--- src/rtl/reg_scoreboard.sv ---
// Register scoreboard: tracks in-flight destination registers and stalls decode on RAW hazards.
// Latency: busy_mask/pending_cnt/wb_err update one edge after issue/writeback; issue_ready and stall are combinational.
// Backpressure: issue_ready drops while issue_dest is busy; stall holds decode while a source is pending.
module reg_scoreboard (
    input  logic        clk,
    input  logic        rst_n,
    input  logic        issue_valid,
    input  logic [4:0]  issue_dest,
    output logic        issue_ready,
    input  logic        wb_valid,
    input  logic [4:0]  wb_dest,
    input  logic        flush,
    input  logic [4:0]  rs_addr,
    input  logic [4:0]  rt_addr,
    output logic        stall,
    output logic [31:0] busy_mask,
    output logic [5:0]  pending_cnt,
    output logic        wb_err
);

    logic [31:0] busy_q, busy_d;
    logic [5:0]  cnt_q, cnt_d;
    logic        wb_err_q, wb_err_d;

    logic issue_acc;
    logic wb_clr;
    logic wb_bad;
    logic rs_pend;
    logic rt_pend;

    // A same-cycle writeback is deliberately ignored here so WAW is refused until the bit clears.
    always_comb begin
        issue_ready = (issue_dest == 5'd0) || !busy_q[issue_dest];
    end

    always_comb begin
        issue_acc = issue_valid && issue_ready && !flush && (issue_dest != 5'd0);
        wb_clr    = wb_valid && busy_q[wb_dest];
        wb_bad    = wb_valid && (wb_dest != 5'd0) && !busy_q[wb_dest];
    end

    // Writeback bypass: a source being written back this cycle is no longer a hazard.
    always_comb begin
        rs_pend = (rs_addr != 5'd0) && busy_q[rs_addr] && !(wb_valid && (wb_dest == rs_addr));
        rt_pend = (rt_addr != 5'd0) && busy_q[rt_addr] && !(wb_valid && (wb_dest == rt_addr));
        stall   = rs_pend || rt_pend;
    end

    // Issue needs the bit clear and writeback needs it set, so both never hit the same register.
    always_comb begin
        busy_d   = busy_q;
        cnt_d    = cnt_q;
        wb_err_d = wb_err_q || wb_bad;
        if (flush) begin
            busy_d = 32'd0;
            cnt_d  = 6'd0;
        end else begin
            if (wb_clr) begin
                busy_d[wb_dest] = 1'b0;
            end
            if (issue_acc) begin
                busy_d[issue_dest] = 1'b1;
            end
            cnt_d = cnt_q + {5'd0, issue_acc} - {5'd0, wb_clr};
        end
        busy_d[0] = 1'b0;
    end

    always_ff @(posedge clk) begin
        if (!rst_n) begin
            busy_q   <= 32'd0;
            cnt_q    <= 6'd0;
            wb_err_q <= 1'b0;
        end else begin
            busy_q   <= busy_d;
            cnt_q    <= cnt_d;
            wb_err_q <= wb_err_d;
        end
    end

    always_comb begin
        busy_mask   = busy_q;
        pending_cnt = cnt_q;
        wb_err      = wb_err_q;
    end

endmodule

--- config.mk ---
export PLATFORM = asap7
export DESIGN_NAME = reg_scoreboard
export DESIGN_NICKNAME = d
export VERILOG_FILES = /design/src/rtl/reg_scoreboard.sv
export SDC_FILE = /design/constraint.sdc
export NUM_CORES = 1
export LEC_CHECK = 0
export ABC_AREA = 1
export BUFFER_PORTS_ARGS = -buffer_cell BUFx2_ASAP7_75t_R
export CAP_MARGIN = 30
export CORE_ASPECT_RATIO = 0.9
export CORE_MARGIN = 2
export CORE_UTILIZATION = 55
export CORNER = TC
export CTS_BUF_LIST = BUFx8_ASAP7_75t_R
export CTS_CLUSTER_SIZE = 8
export DETAILED_ROUTE_END_ITERATION = 10
export GPL_TIMING_DRIVEN = 0
export PLACE_DENSITY = 0.82
export SYNTH_ARGS = -nofsm -noshare
export SYNTH_HDL_FRONTEND = slang
export SYNTH_SLANG_ARGS = --single-unit
--- constraint.sdc ---
# times in ps, capacitances in fF
create_clock -name clk -period 370 [get_ports clk]
set_clock_uncertainty 5 [all_clocks]
set_input_delay 55.5 -clock clk [delete_from_list [all_inputs] [get_ports clk]]
set_output_delay 55.5 -clock clk [all_outputs]
set_load 2 [all_outputs]
==> metrics.md, run 1 <==
| Metric | Value |
|---|---|
| Status | `complete, but fails checks` |
| Violated checks | `negative setup slack` |
| Vias | `6,368` |
| Sequential cell fraction of total power | `0.414` |
| Mapped Cells | `670` |
| Crit-path max FO | `3` |
| # hold bufs at CTS | `0` |
| Clk slew on worst S/H paths | `16 ps` |
| Synth warn | `1` |
| Area grow syn2layout | `17.7%` |
| CTS tree | `built` |
| Power, Total | `0.000300 W` |
| Max clock buf depth | `2` |
| Root buffer cell | `BUFx8` |
| Most used DFF post-synth | `DFFHQNx1` |
| Startpoint types | `flip-flop` |
| M2 Usage GRT | `0.230` |
| Type of the worst setup path | `flip-flop to flip-flop` |
| Final min period | `~390 ps` |
| Vias per cell | `7.49` |
| H-tree levels | `2` |
| Max Fclk | `2590 MHz` |
| Synthesized Nets | `696` |
| Post-DP HPWL | `1540 µm` |
| Sw Ratio | `0.328` |
| Clock network power share | `0.298` |
| Port Buffers | `57` |
| Synth unique cells | `36` |
| Max IR drop VDD | `~2200 µV` |
| DIE HEIGHT | `between 10 and 15 µm` |
| Overall die width | `around 16 µm` |
| 1st-pass router iterations | `4` |
| Dpl ws | `-79.3 ps` |
| Post-synth top area cell | `DFFHQNx1` |
| Syn Area/Cell | `0.103 µm²` |
| Final hold viol count | `0` |
| Max-cap violations | `0` |
| Number of antenna diodes | `0` |
| Row count | `38` |
| M3 GRT Util | `0.216` |
| Die footprint | `between 200 and 250 µm²` |
| # clock sinks | `38` |
| Clk Latency, worst-skew pair | `between 40 and 50 ps` |
| Post-synthesis sequential area ratio | `0.160` |
| Share of the synthesized area in the top cell type | `0.160` |
| M4 GRT Util | `0.0260` |
| Layout cell share with drive strength beyond 1 | `0.309` |
| Final Cycle Share | `1.05` |
| Slew Viols, Final | `0` |
| GP Congestion | `0.581` |
| Area contributors post-synth | `DFFHQNx1, AOI21x1, AO21x1` |
| DRC Markers | `0` |
| RSZ-0062 raised after global routing | `true` |
| Hold slack | `~25 ps` |
| Synth async-reset ratio | `0` |
| Most frequent cell after synthesis | `INVx1` |
| Post-detailed-routing wire length | `~2000 µm` |
| Antenna viol nets, final | `0` |
| I/O Pins | `66` |
| Core area | `between 100 and 150 µm²` |
| Fin util | `0.675` |
| CP Data Arrival Time | `between 400 and 500 ps` |
| Grt total ovfl | `0` |
| Global routing's busiest layer | `M2` |
| Slack of the critical path | `-16.7 ps` |
| GR Util All Layers | `0.102` |
| First-pass GRT wire length | `approximately 3100 µm` |
| Internal power | `slightly above 0.0002 W` |
| Pwr Density | `approximately 3700 mW/mm²` |
| Commonest cells in the netlist | `INVx1, AO21x1, AOI21x1, NOR2x1, NAND2x1` |
| Static Leak | `83.5 nW` |
| Wire length per cell | `~2.3 µm` |
| Combinational Power Share | `0.288` |
| Largest net degree at the start of global routing | `11` |
| Max_slew headroom | `0.606` |
| Yosys reg bits | `38` |
| Initial core utilization | `0.574` |
| Number of global-route vias before repair | `between 5,000 and 6,000` |
| Fin Setup TNS | `-26.1 ps` |
| Data required, critical path | `between 400 and 500 ps` |
| CP Capture Type | `flip-flop` |
| NetSw | `~0.0001 W` |
| Number of setup violations in the final report | `2` |
| Mapped Area | `69.3 µm²` |
| Nets | `800` |
| Worst Tran Pin Value | `between 100 and 150 ps` |
| 1st-iter DRT viols | `191` |
| CTS buffer count | `5` |
| Hold Crit Class | `input pin to flip-flop` |
==> registers in the layout (all words and copies together), names as in the netlist <==
signal and flops:
busy_mask 31, wb_err 1, pending_cnt 6
==> critical path, cell delays in order, from the launching register on <==
cell	delay (ps)
DFFHQNx2	68
BUFx6f	25
NOR2x2	12
INVx2	8
AOI21x1	13
OAI21x1	12
NAND2x1	17
NOR2x1	16
AOI21x1	22
XOR2x2	37
NOR2x2	16
FAx1	26
OR2x2	32
OA21x2	25
XOR2x2	33
NOR2x1	9
==> routing by layer <==
layer / vias up / routed length, µm
M5: 0 / 46
M2: 3344 / 664
M4: 66 / 291
M7: - / 0
M1: 2398 / -
M6: 0 / 0
M3: 560 / 981
==> cell families (layout without fill, tap and decap cells) <==
group,count (synthesis),after routing,synth area share
XOR/XNOR,6,6,0.0139
flip-flops,38,38,0.160
other,1,1,0.000631
buffers and inverters,149,253,0.134
AND/OR/NAND/NOR,220,220,0.300
AO/OA/AOI/OAI,255,255,0.389
adder cells (fa/ha/maj),1,1,0.00295
==> cells in the final DEF (no fill, tap or decap), types with 3 or more instances in the layout <==
cell type and n:
BUFx3 41, NAND3x1 3, BUFx2 73, DFFHQNx2 17
INVx2 25, AO21x1 91, AO22x1 7, OAI21x1 53
XOR2x2 5, OA21x2 21, BUFx6f 12, NOR2x1 70
BUFx12f 5, BUFx4f 4, BUFx8 5, NAND2x2 3
AND2x2 3, AO32x1 4, OR3x1 26, NAND2x1 66
INVx1 84, NOR2x2 17, DFFHQNx1 21, AOI21x1 78
AND3x1 24
==> power groups by stage <==
stage	Combinational (W)	Sequential (W)	Clock, W
after CTS	0.0000849	0.000124	0.0000878
after global placement	0.0000825	0.000128	0
after floorplan	0.0000667	0.000128	0
final	0.0000864	0.000124	0.0000894
after global routing	0.0000887	0.000124	0.0000912
after detailed placement	0.0000834	0.000128	0
==> path summary, 6_finish.rpt <==
kind / startpoint / slack (ps) / cells past startpoint / to
max: busy_mask[20] / -17 / 15 / pending_cnt[4]
min: rst_n / 25 / 3 / wb_err
max reg2reg: busy_mask[20] / -17 / 15 / pending_cnt[4]
min reg2reg: wb_err / 50 / 1 / wb_err
==> stage by stage <==
stage,instance area (µm²),std cells
2_1_floorplan,69.6,670
3_3_place_gp,76.0,803
3_5_place_dp,76.0,803
4_1_cts,81.1,846
5_1_grt,81.5,850
6_report,81.5,850
==> cell type report <==
cell class                      count  area [µm²]
Inverter                          111        5.44
Timing Repair Buffer               97        8.19
Multi-Input combinational cell    482        49.1
Clock inverter                      2      0.0875
Fill cell                         645        39.3
Sequential cell                    38        11.3
Tie cell                            1      0.0437
Buffer                             38        4.24
Tap cell                           76        2.22
Clock buffer                        5       0.875
==> what timing repair did <==
item | CTS | global route
setup buffers | 36 | 4
gates resized for setup | 31 | 5
pin swaps | 11 | 15
endpoints found under the setup margin | 4 | 2
No activity file was read; power rests on OpenSTA's default activity.
==> run 2, diff against run 1 <==
BUFFER_PORTS_ARGS = -buffer_cell BUFx4_ASAP7_75t_R   (was -buffer_cell BUFx2_ASAP7_75t_R)
==> metrics.md, run 2 (synthesis gave the netlist of run 1 again) <==
| Metric | Value |
|---|---|
| Max_slew headroom | `0.613 (+0.00710)` |
| Number of global-route vias before repair | `5,785 (+0.63%)` |
| Fillers | `650 (+0.78%)` |
| Critical R2R Launch | `busy_mask[8]` |
| # hold bufs at CTS | `0 (unchanged)` |
| 1st-iter DRT viols | `167 (-13%)` |
| Clk Latency, worst-skew pair | `48 ps (about the same)` |
| Area grow syn2layout | `18.8%` |
| Core area | `121 µm² (unchanged)` |
| CTS tree | `built` |
| Stages on worst setup path | `14 (-1)` |
| Final min period | `388 ps (+0.971 ps)` |
| R2r setup slk | `-18 ps (about the same)` |
| Pwr Density | `3660 mW/mm² (-0.51%)` |
| Largest register FFs | `31 (unchanged)` |
| Vias | `6,261 (-1.7%)` |
| Worst-path cell chain | `NOR2x1 > INVx1 > AOI21x1 > OAI21x1 > NAND2x1 > NOR2x1 > NAND3x1 > XOR2x2 > NOR2x2 > FAx1 > OR2x2 > OA21x2 > XOR2x2 > NOR2x1` |
| Port Buffers | `57 (unchanged)` |
| Startpoint types | `flip-flop` |
| Antenna viol nets, final | `0 (unchanged)` |
| Root buffer cell | `BUFx8` |
| Status | `complete, but fails checks` |
| FF-to-FF path depth | `14 (-1)` |
| Max stage delay on crit path | `75 ps (+6 ps)` |
| Largest net degree at the start of global routing | `11 (unchanged)` |
| Clk slew on worst S/H paths | `15 ps (about the same)` |
| Hold path cells | `3 (unchanged)` |
| # clock sinks | `38 (unchanged)` |
| GR Util All Layers | `0.101 (-0.000570)` |
| Max-cap violations | `0 (unchanged)` |
| Critical path's slowest cell | `DFFHQNx1` |
| First-pass GRT wire length | `3020 µm (-1.0%)` |
| Fin util | `0.681 (+0.00664)` |
| Max IR drop VDD | `1790 µV (-18%)` |
| Slack of the critical path | `-17.7 ps (-0.971 ps)` |
| Hold Path End | `wb_err` |
| Final Cycle Share | `1.05 (+0.00262)` |
| Row count | `38 (unchanged)` |
| Grt total ovfl | `0 (unchanged)` |
| CTS buffer count | `5 (unchanged)` |
| Post-detailed-routing wire length | `1970 µm (-0.86%)` |
| Max clock buf depth | `2 (unchanged)` |
| Overall die width | `15.8 µm (unchanged)` |
| Post-DP HPWL | `1550 µm (+0.54%)` |
| Data required, critical path | `399 ps (-7 ps)` |
| GP Congestion | `0.582 (+0.14%)` |
| Layout cell share with drive strength beyond 1 | `0.299 (-0.00944)` |
| Worst path bufs/invs | `1 (-1)` |
| H-tree levels | `2 (unchanged)` |
| Cell family with most CP delay | `simple AND/OR/NAND/NOR gates` |
| Hold Crit Class | `input pin to flip-flop` |
| Number of setup violations in the final report | `2 (unchanged)` |
| I/O Pins | `66 (unchanged)` |
| Crit-path max FO | `4 (+1)` |
| Slew Viols, Final | `0 (unchanged)` |
| Worst Tran Pin Value | `124 ps (-2.27 ps)` |
| Violated checks | `negative setup slack` |
| Max Fclk | `2580 MHz (-0.25%)` |
| Most common cell after layout, fill and taps aside | `AO21x1` |
| Initial core utilization | `0.574 (unchanged)` |
| Die footprint | `232 µm² (unchanged)` |
| Reg-to-Reg End | `pending_cnt[4]` |
| Vias per cell | `7.44 (-0.63%)` |
| Power, Total | `0.000301 W (+0.47%)` |
| Multi-input gate area | `49.1 µm² (unchanged)` |
| Hold_sp | `rst_n` |
| CP Capture Type | `flip-flop` |
| 1st-pass router iterations | `4 (unchanged)` |
| RSZ-0062 raised after global routing | `true` |
| DRC Markers | `0 (unchanged)` |
| Type of the worst setup path | `flip-flop to flip-flop` |
| Final hold viol count | `0 (unchanged)` |
| DIE HEIGHT | `14.6 µm (unchanged)` |
| Wire length per cell | `2.34 µm (+0.20%)` |
| Static Leak | `85.7 nW (+2.7%)` |
| Number of antenna diodes | `0 (unchanged)` |
| Nets | `791 (-1.1%)` |
| Most frequent cells in the layout | `AO21x1, INVx1, AOI21x1` |
| FF+latch area | `11.3 µm² (-0.13%)` |
| CP Data Arrival Time | `417 ps (-6 ps)` |
| Worst path most repeated cell | `NOR2x1` |
==> run 2: cell types whose count changed in the layout (fill, tap and decap cells not counted), sizes merged <==
cell  change
BUF       -9
==> run 2: how the worst max path moves through the flow <==
stage / slack, ps / from / to
after floorplan: -27 / wb_dest[0] / pending_cnt[4]
after CTS: -10 / busy_mask[20] / pending_cnt[4]
after detailed placement: -84 / issue_dest[0] / pending_cnt[4]
final: -18 / busy_mask[8] / pending_cnt[4]
after global routing: -30 / busy_mask[20] / pending_cnt[4]
after global placement: -79 / issue_dest[0] / pending_cnt[4]
==> run 2: layout make-up <==
type	instances	area share
tie cells	1	0.000531
clock buffers	5	0.0106
clock inverters	2	0.00106
plain buffers	38	0.0528
well taps	76	0.0269
repair buffers	88	0.108
flip-flops and latches	38	0.137
multi-input cells	482	0.596
inverters	111	0.0663
==> run 2: power by group <==
group	total, W	internal (W)	leakage, nW	switching, W
clock network	0.0000877	0.0000470	1.24	0.0000407
registers	0.000124	0.000123	9.18	0.00000101
logic	0.0000893	0.0000341	75.3	0.0000552
==> run 2: worst min-delay path, stage by stage <==
cell and delay, ps:
BUFx4 22, INVx1 12, AOI21x1 10
==> run 2: routing by layer <==
metal	up-vias	wire (µm)	global-route usage
M7	-	0	0
M6	0	0	0
M1	2380	-	-
M4	70	281	0.0299
M3	578	989	0.216
M2	3233	632	0.218
M5	0	63	0.0223
==> run 2: stage by stage <==
| step | setup TNS (ps) | worst slack, ps | instance area [µm²] | hold WS (ps) | instances |
|---|---|---|---|---|---|
| 2_1_floorplan | -26.9 | -26.9 | 69.6 | 46.5 | 670 |
| 3_3_place_gp | -189 | -78.6 | 77.7 | 47.9 | 803 |
| 3_5_place_dp | -237 | -84.4 | 77.7 | 50.2 | 803 |
| 4_1_cts | -10.0 | -10.0 | 82.2 | 33.6 | 840 |
| 5_1_grt | -40.4 | -30.5 | 82.3 | 33.0 | 841 |
| 6_report | -18.6 | -17.7 | 82.3 | 33.0 | 841 |
==> run 2: what timing repair did <==
action                     in CTS  in global routing
pin swaps                      12                  2
hold endpoints to repair        0                  0
setup buffers                  30                  1
cloned                          0                  0
resized for setup              32                  2
setup endpoints to repair       4                  2
==> run 3, diff against run 2 <==
ABC_AREA = 0   (was 1)
CORE_UTILIZATION = 54   (was 55)
==> metrics.md, run 3 <==
| Metric | Value |
|---|---|
| Status | `complete, but fails checks` |
| Violated checks | `negative setup slack` |
| Final Cycle Share | `1.16 (+0.112)` |
| Area grow syn2layout | `22.7%` |
| Commonest cells in the netlist | `NAND2x1, INVx1, OA211x2, OR3x1` |
| Initial core utilization | `0.558 (-0.0152)` |
| Fillers | `565 (-13%)` |
| Clk Latency, worst-skew pair | `48 ps (about the same)` |
| Max_slew headroom | `0.772 (+0.159)` |
| CP Data Arrival Time | `461 ps (+44 ps)` |
| Fin Setup TNS | `-144 ps (-125 ps)` |
| Post-synthesis simple-gate area fraction | `0.323 (+0.0237)` |
| GR Util All Layers | `0.0925 (-0.00854)` |
| Largest net degree at the start of global routing | `20 (+9)` |
| Antenna viol nets, final | `0 (unchanged)` |
| Max IR drop VDD | `2010 µV (+12%)` |
| Largest register FFs | `31 (unchanged)` |
| 1st-pass router iterations | `4 (unchanged)` |
| Row count | `34 (-11%)` |
| Max-cap violations | `0 (unchanged)` |
| Slew Viols, Final | `0 (unchanged)` |
| Slack of the critical path | `-59.3 ps (-41.6 ps)` |
| Number of global-route vias before repair | `4,579 (-21%)` |
| Reg-to-Reg End | `pending_cnt[2]` |
| Most frequent cell after synthesis | `NAND2x1` |
| Xor and xnor area share after synthesis | `0.0273 (+0.0134)` |
| Vias | `5,029 (-20%)` |
| Most frequent cells in the layout | `NAND2x1, BUFx4, OA211x2` |
| Mapped Cells | `494 (-26%)` |
| Hold Crit Class | `input pin to flip-flop` |
| Critical R2R Launch | `busy_mask[27]` |
| Synthesized Nets | `520 (-25%)` |
| Startpoint types | `flip-flop` |
| Placed Area | `62.1 µm² (-20%)` |
| Max Fclk | `2330 MHz (-9.7%)` |
| Crit-path max FO | `4 (unchanged)` |
| Die footprint | `195 µm² (-16%)` |
| Hold slack | `28.8 ps (-4.22 ps)` |
| Hold_sp | `rst_n` |
| DRC Markers | `0 (unchanged)` |
| Post-detailed-routing wire length | `1520 µm (-22%)` |
| Multi-input gate area | `36.4 µm² (-26%)` |
| Compound-gate portion of the synthesized area | `0.319 (-0.0692)` |
| Hold path cells | `2 (-1)` |
| Static Leak | `68.1 nW (-21%)` |
| Final hold viol count | `0 (unchanged)` |
| Mapped Area | `53.4 µm² (-23%)` |
| Number of antenna diodes | `0 (unchanged)` |
| FF+latch area | `11.2 µm² (-1.4%)` |
| Fin util | `0.685 (+0.00372)` |
| CTS buffer count | `5 (unchanged)` |
| Area contributors post-synth | `DFFHQNx1, OA211x2, NAND2x1` |
| Nets | `607 (-23%)` |
| Post-DP HPWL | `1170 µm (-24%)` |
| Layout cell share with drive strength beyond 1 | `0.430 (+0.131)` |
| Synth async-reset ratio | `0 (unchanged)` |
| 1st-iter DRT viols | `98 (-41%)` |
| Pwr Density | `4740 mW/mm² (+30%)` |
| RSZ-0062 raised after global routing | `true` |
| Port Buffers | `60 (+5.3%)` |
| Root buffer cell | `BUFx8` |
| Syn Area/Cell | `0.108 µm² (+4.6%)` |
| Type of the worst setup path | `flip-flop to flip-flop` |
| Share of the synthesized area in the top cell type | `0.207 (+0.0475)` |
| First-pass GRT wire length | `2370 µm (-22%)` |
| Largest family of logic cells by synthesized area | `simple AND/OR/NAND/NOR gates` |
| Synth warn | `1 (unchanged)` |
| # clock sinks | `38 (unchanged)` |
| Adder-cell area share of the yosys netlist | `0.00382 (+0.000874)` |
| H-tree levels | `2 (unchanged)` |
| Vias per cell | `7.75 (+4.1%)` |
| Core area | `95.7 µm² (-21%)` |
| Most common cell after layout, fill and taps aside | `NAND2x1` |
| DIE HEIGHT | `13.4 µm (-8.3%)` |
| Number of setup violations in the final report | `3 (+1)` |
| CTS tree | `built` |
| Worst Tran Pin Value | `72.9 ps (-50.8 ps)` |
| Post-synth top area cell | `DFFHQNx1` |
| Data required, critical path | `402 ps (+3 ps)` |
| Final min period | `429 ps (+41.6 ps)` |
| Power, Total | `0.000311 W (+3.2%)` |
| FF-to-FF path depth | `13 (-1)` |
| CP Capture Type | `flip-flop` |
| Clk slew on worst S/H paths | `16 ps (about the same)` |
| Most used DFF post-synth | `DFFHQNx1` |
| Cell area after layout | `65.6 µm² (-20%)` |
| Yosys reg bits | `38 (unchanged)` |
| Max clock buf depth | `2 (unchanged)` |
| Synth unique cells | `35 (-2.8%)` |
| Wire length per cell | `2.35 µm (+0.45%)` |
| Hold Path End | `wb_err` |
| I/O Pins | `66 (unchanged)` |
| Post-synthesis sequential area ratio | `0.207 (+0.0475)` |
| R2r setup slk | `-59 ps (-42 ps)` |
| GP Congestion | `0.575 (-1.2%)` |
| Overall die width | `14.5 µm (-8.5%)` |
| Grt total ovfl | `0 (unchanged)` |
==> run 3: changes by cell type after synthesis, sizes merged, moves of 49 or more <==
cell   change
NOR2      -70
AO21      -53
AOI21     -50
INV       -49
OAI21     -52
OA211     +57
==> run 3: routing by layer <==
metal  wire [µm]  GRT usage  vias up
M2           494      0.203     2602
M3           760      0.198      469
M6             0          0        0
M5            36     0.0154        0
M7             0          0        -
M1             -          -     1900
M4           233     0.0275       58
==> run 3: worst max-delay path by stage <==
stage               depth (start not counted)           from  slack, ps              to
floorplan                                  16  issue_dest[1]        -76  pending_cnt[4]
global placement                           16  issue_dest[0]       -122  pending_cnt[4]
detailed placement                         14     wb_dest[1]       -125  pending_cnt[4]
CTS                                        13  busy_mask[25]        -55  pending_cnt[2]
global route                               14  busy_mask[27]        -68  pending_cnt[2]
finish                                     13  busy_mask[27]        -59  pending_cnt[2]
==> run 3: cells by family after synthesis <==
logic type / Yosys count
flops: 38
fa+ha+maj: 1
compound gates: 154
xor+xnor: 9
other cells: 1
buf+inv: 99
simple gates: 192
==> run 3: final cells by class <==
cell class              instances  share of cell area
multi-input cells             356               0.555
flip-flops and latches         38               0.170
repair buffers                 81               0.125
plain buffers                  36              0.0607
inverters                      62              0.0429
well taps                      68              0.0302
clock buffers                   5              0.0133
clock inverters                 2             0.00178
tie cells                       1            0.000667
==> run 3: power breakdown <==
group	internal [W]	switching [W]	total [W]
Sequential	0.000124	0.00000123	0.000125
Combinational	0.0000468	0.0000496	0.0000965
Clock	0.0000474	0.0000420	0.0000894
Total	0.000218	0.0000928	0.000311
==> run 3: worst max-delay path, cell delays in order, from the launching register on <==
cell and delay [ps]:
DFFHQNx1 54, BUFx6f 22, NAND2x1 9, OA211x2 35, OA21x2 24, OR4x1 45, OA31x2 32, XNOR2x2 33
NOR2x1 13, FAx1 31, BUFx3 28, XNOR2x2 34, XNOR2x2 28, AND2x2 19
==> run 3: repair_timing <==
item                       in CTS  in global routing
pin swaps                      16                  9
resized for setup              23                  7
setup endpoints to repair       5                  5
gates cloned                    0                  0
hold buffers                    0                  0
setup buffers                  19                  3
==> run 3: per-stage QoR <==
stage          cells  setup WS (ps)
2_1_floorplan    494          -75.6
3_3_place_gp     622           -122
3_5_place_dp     622           -125
4_1_cts          647          -54.9
5_1_grt          649          -68.3
6_report         649          -59.3
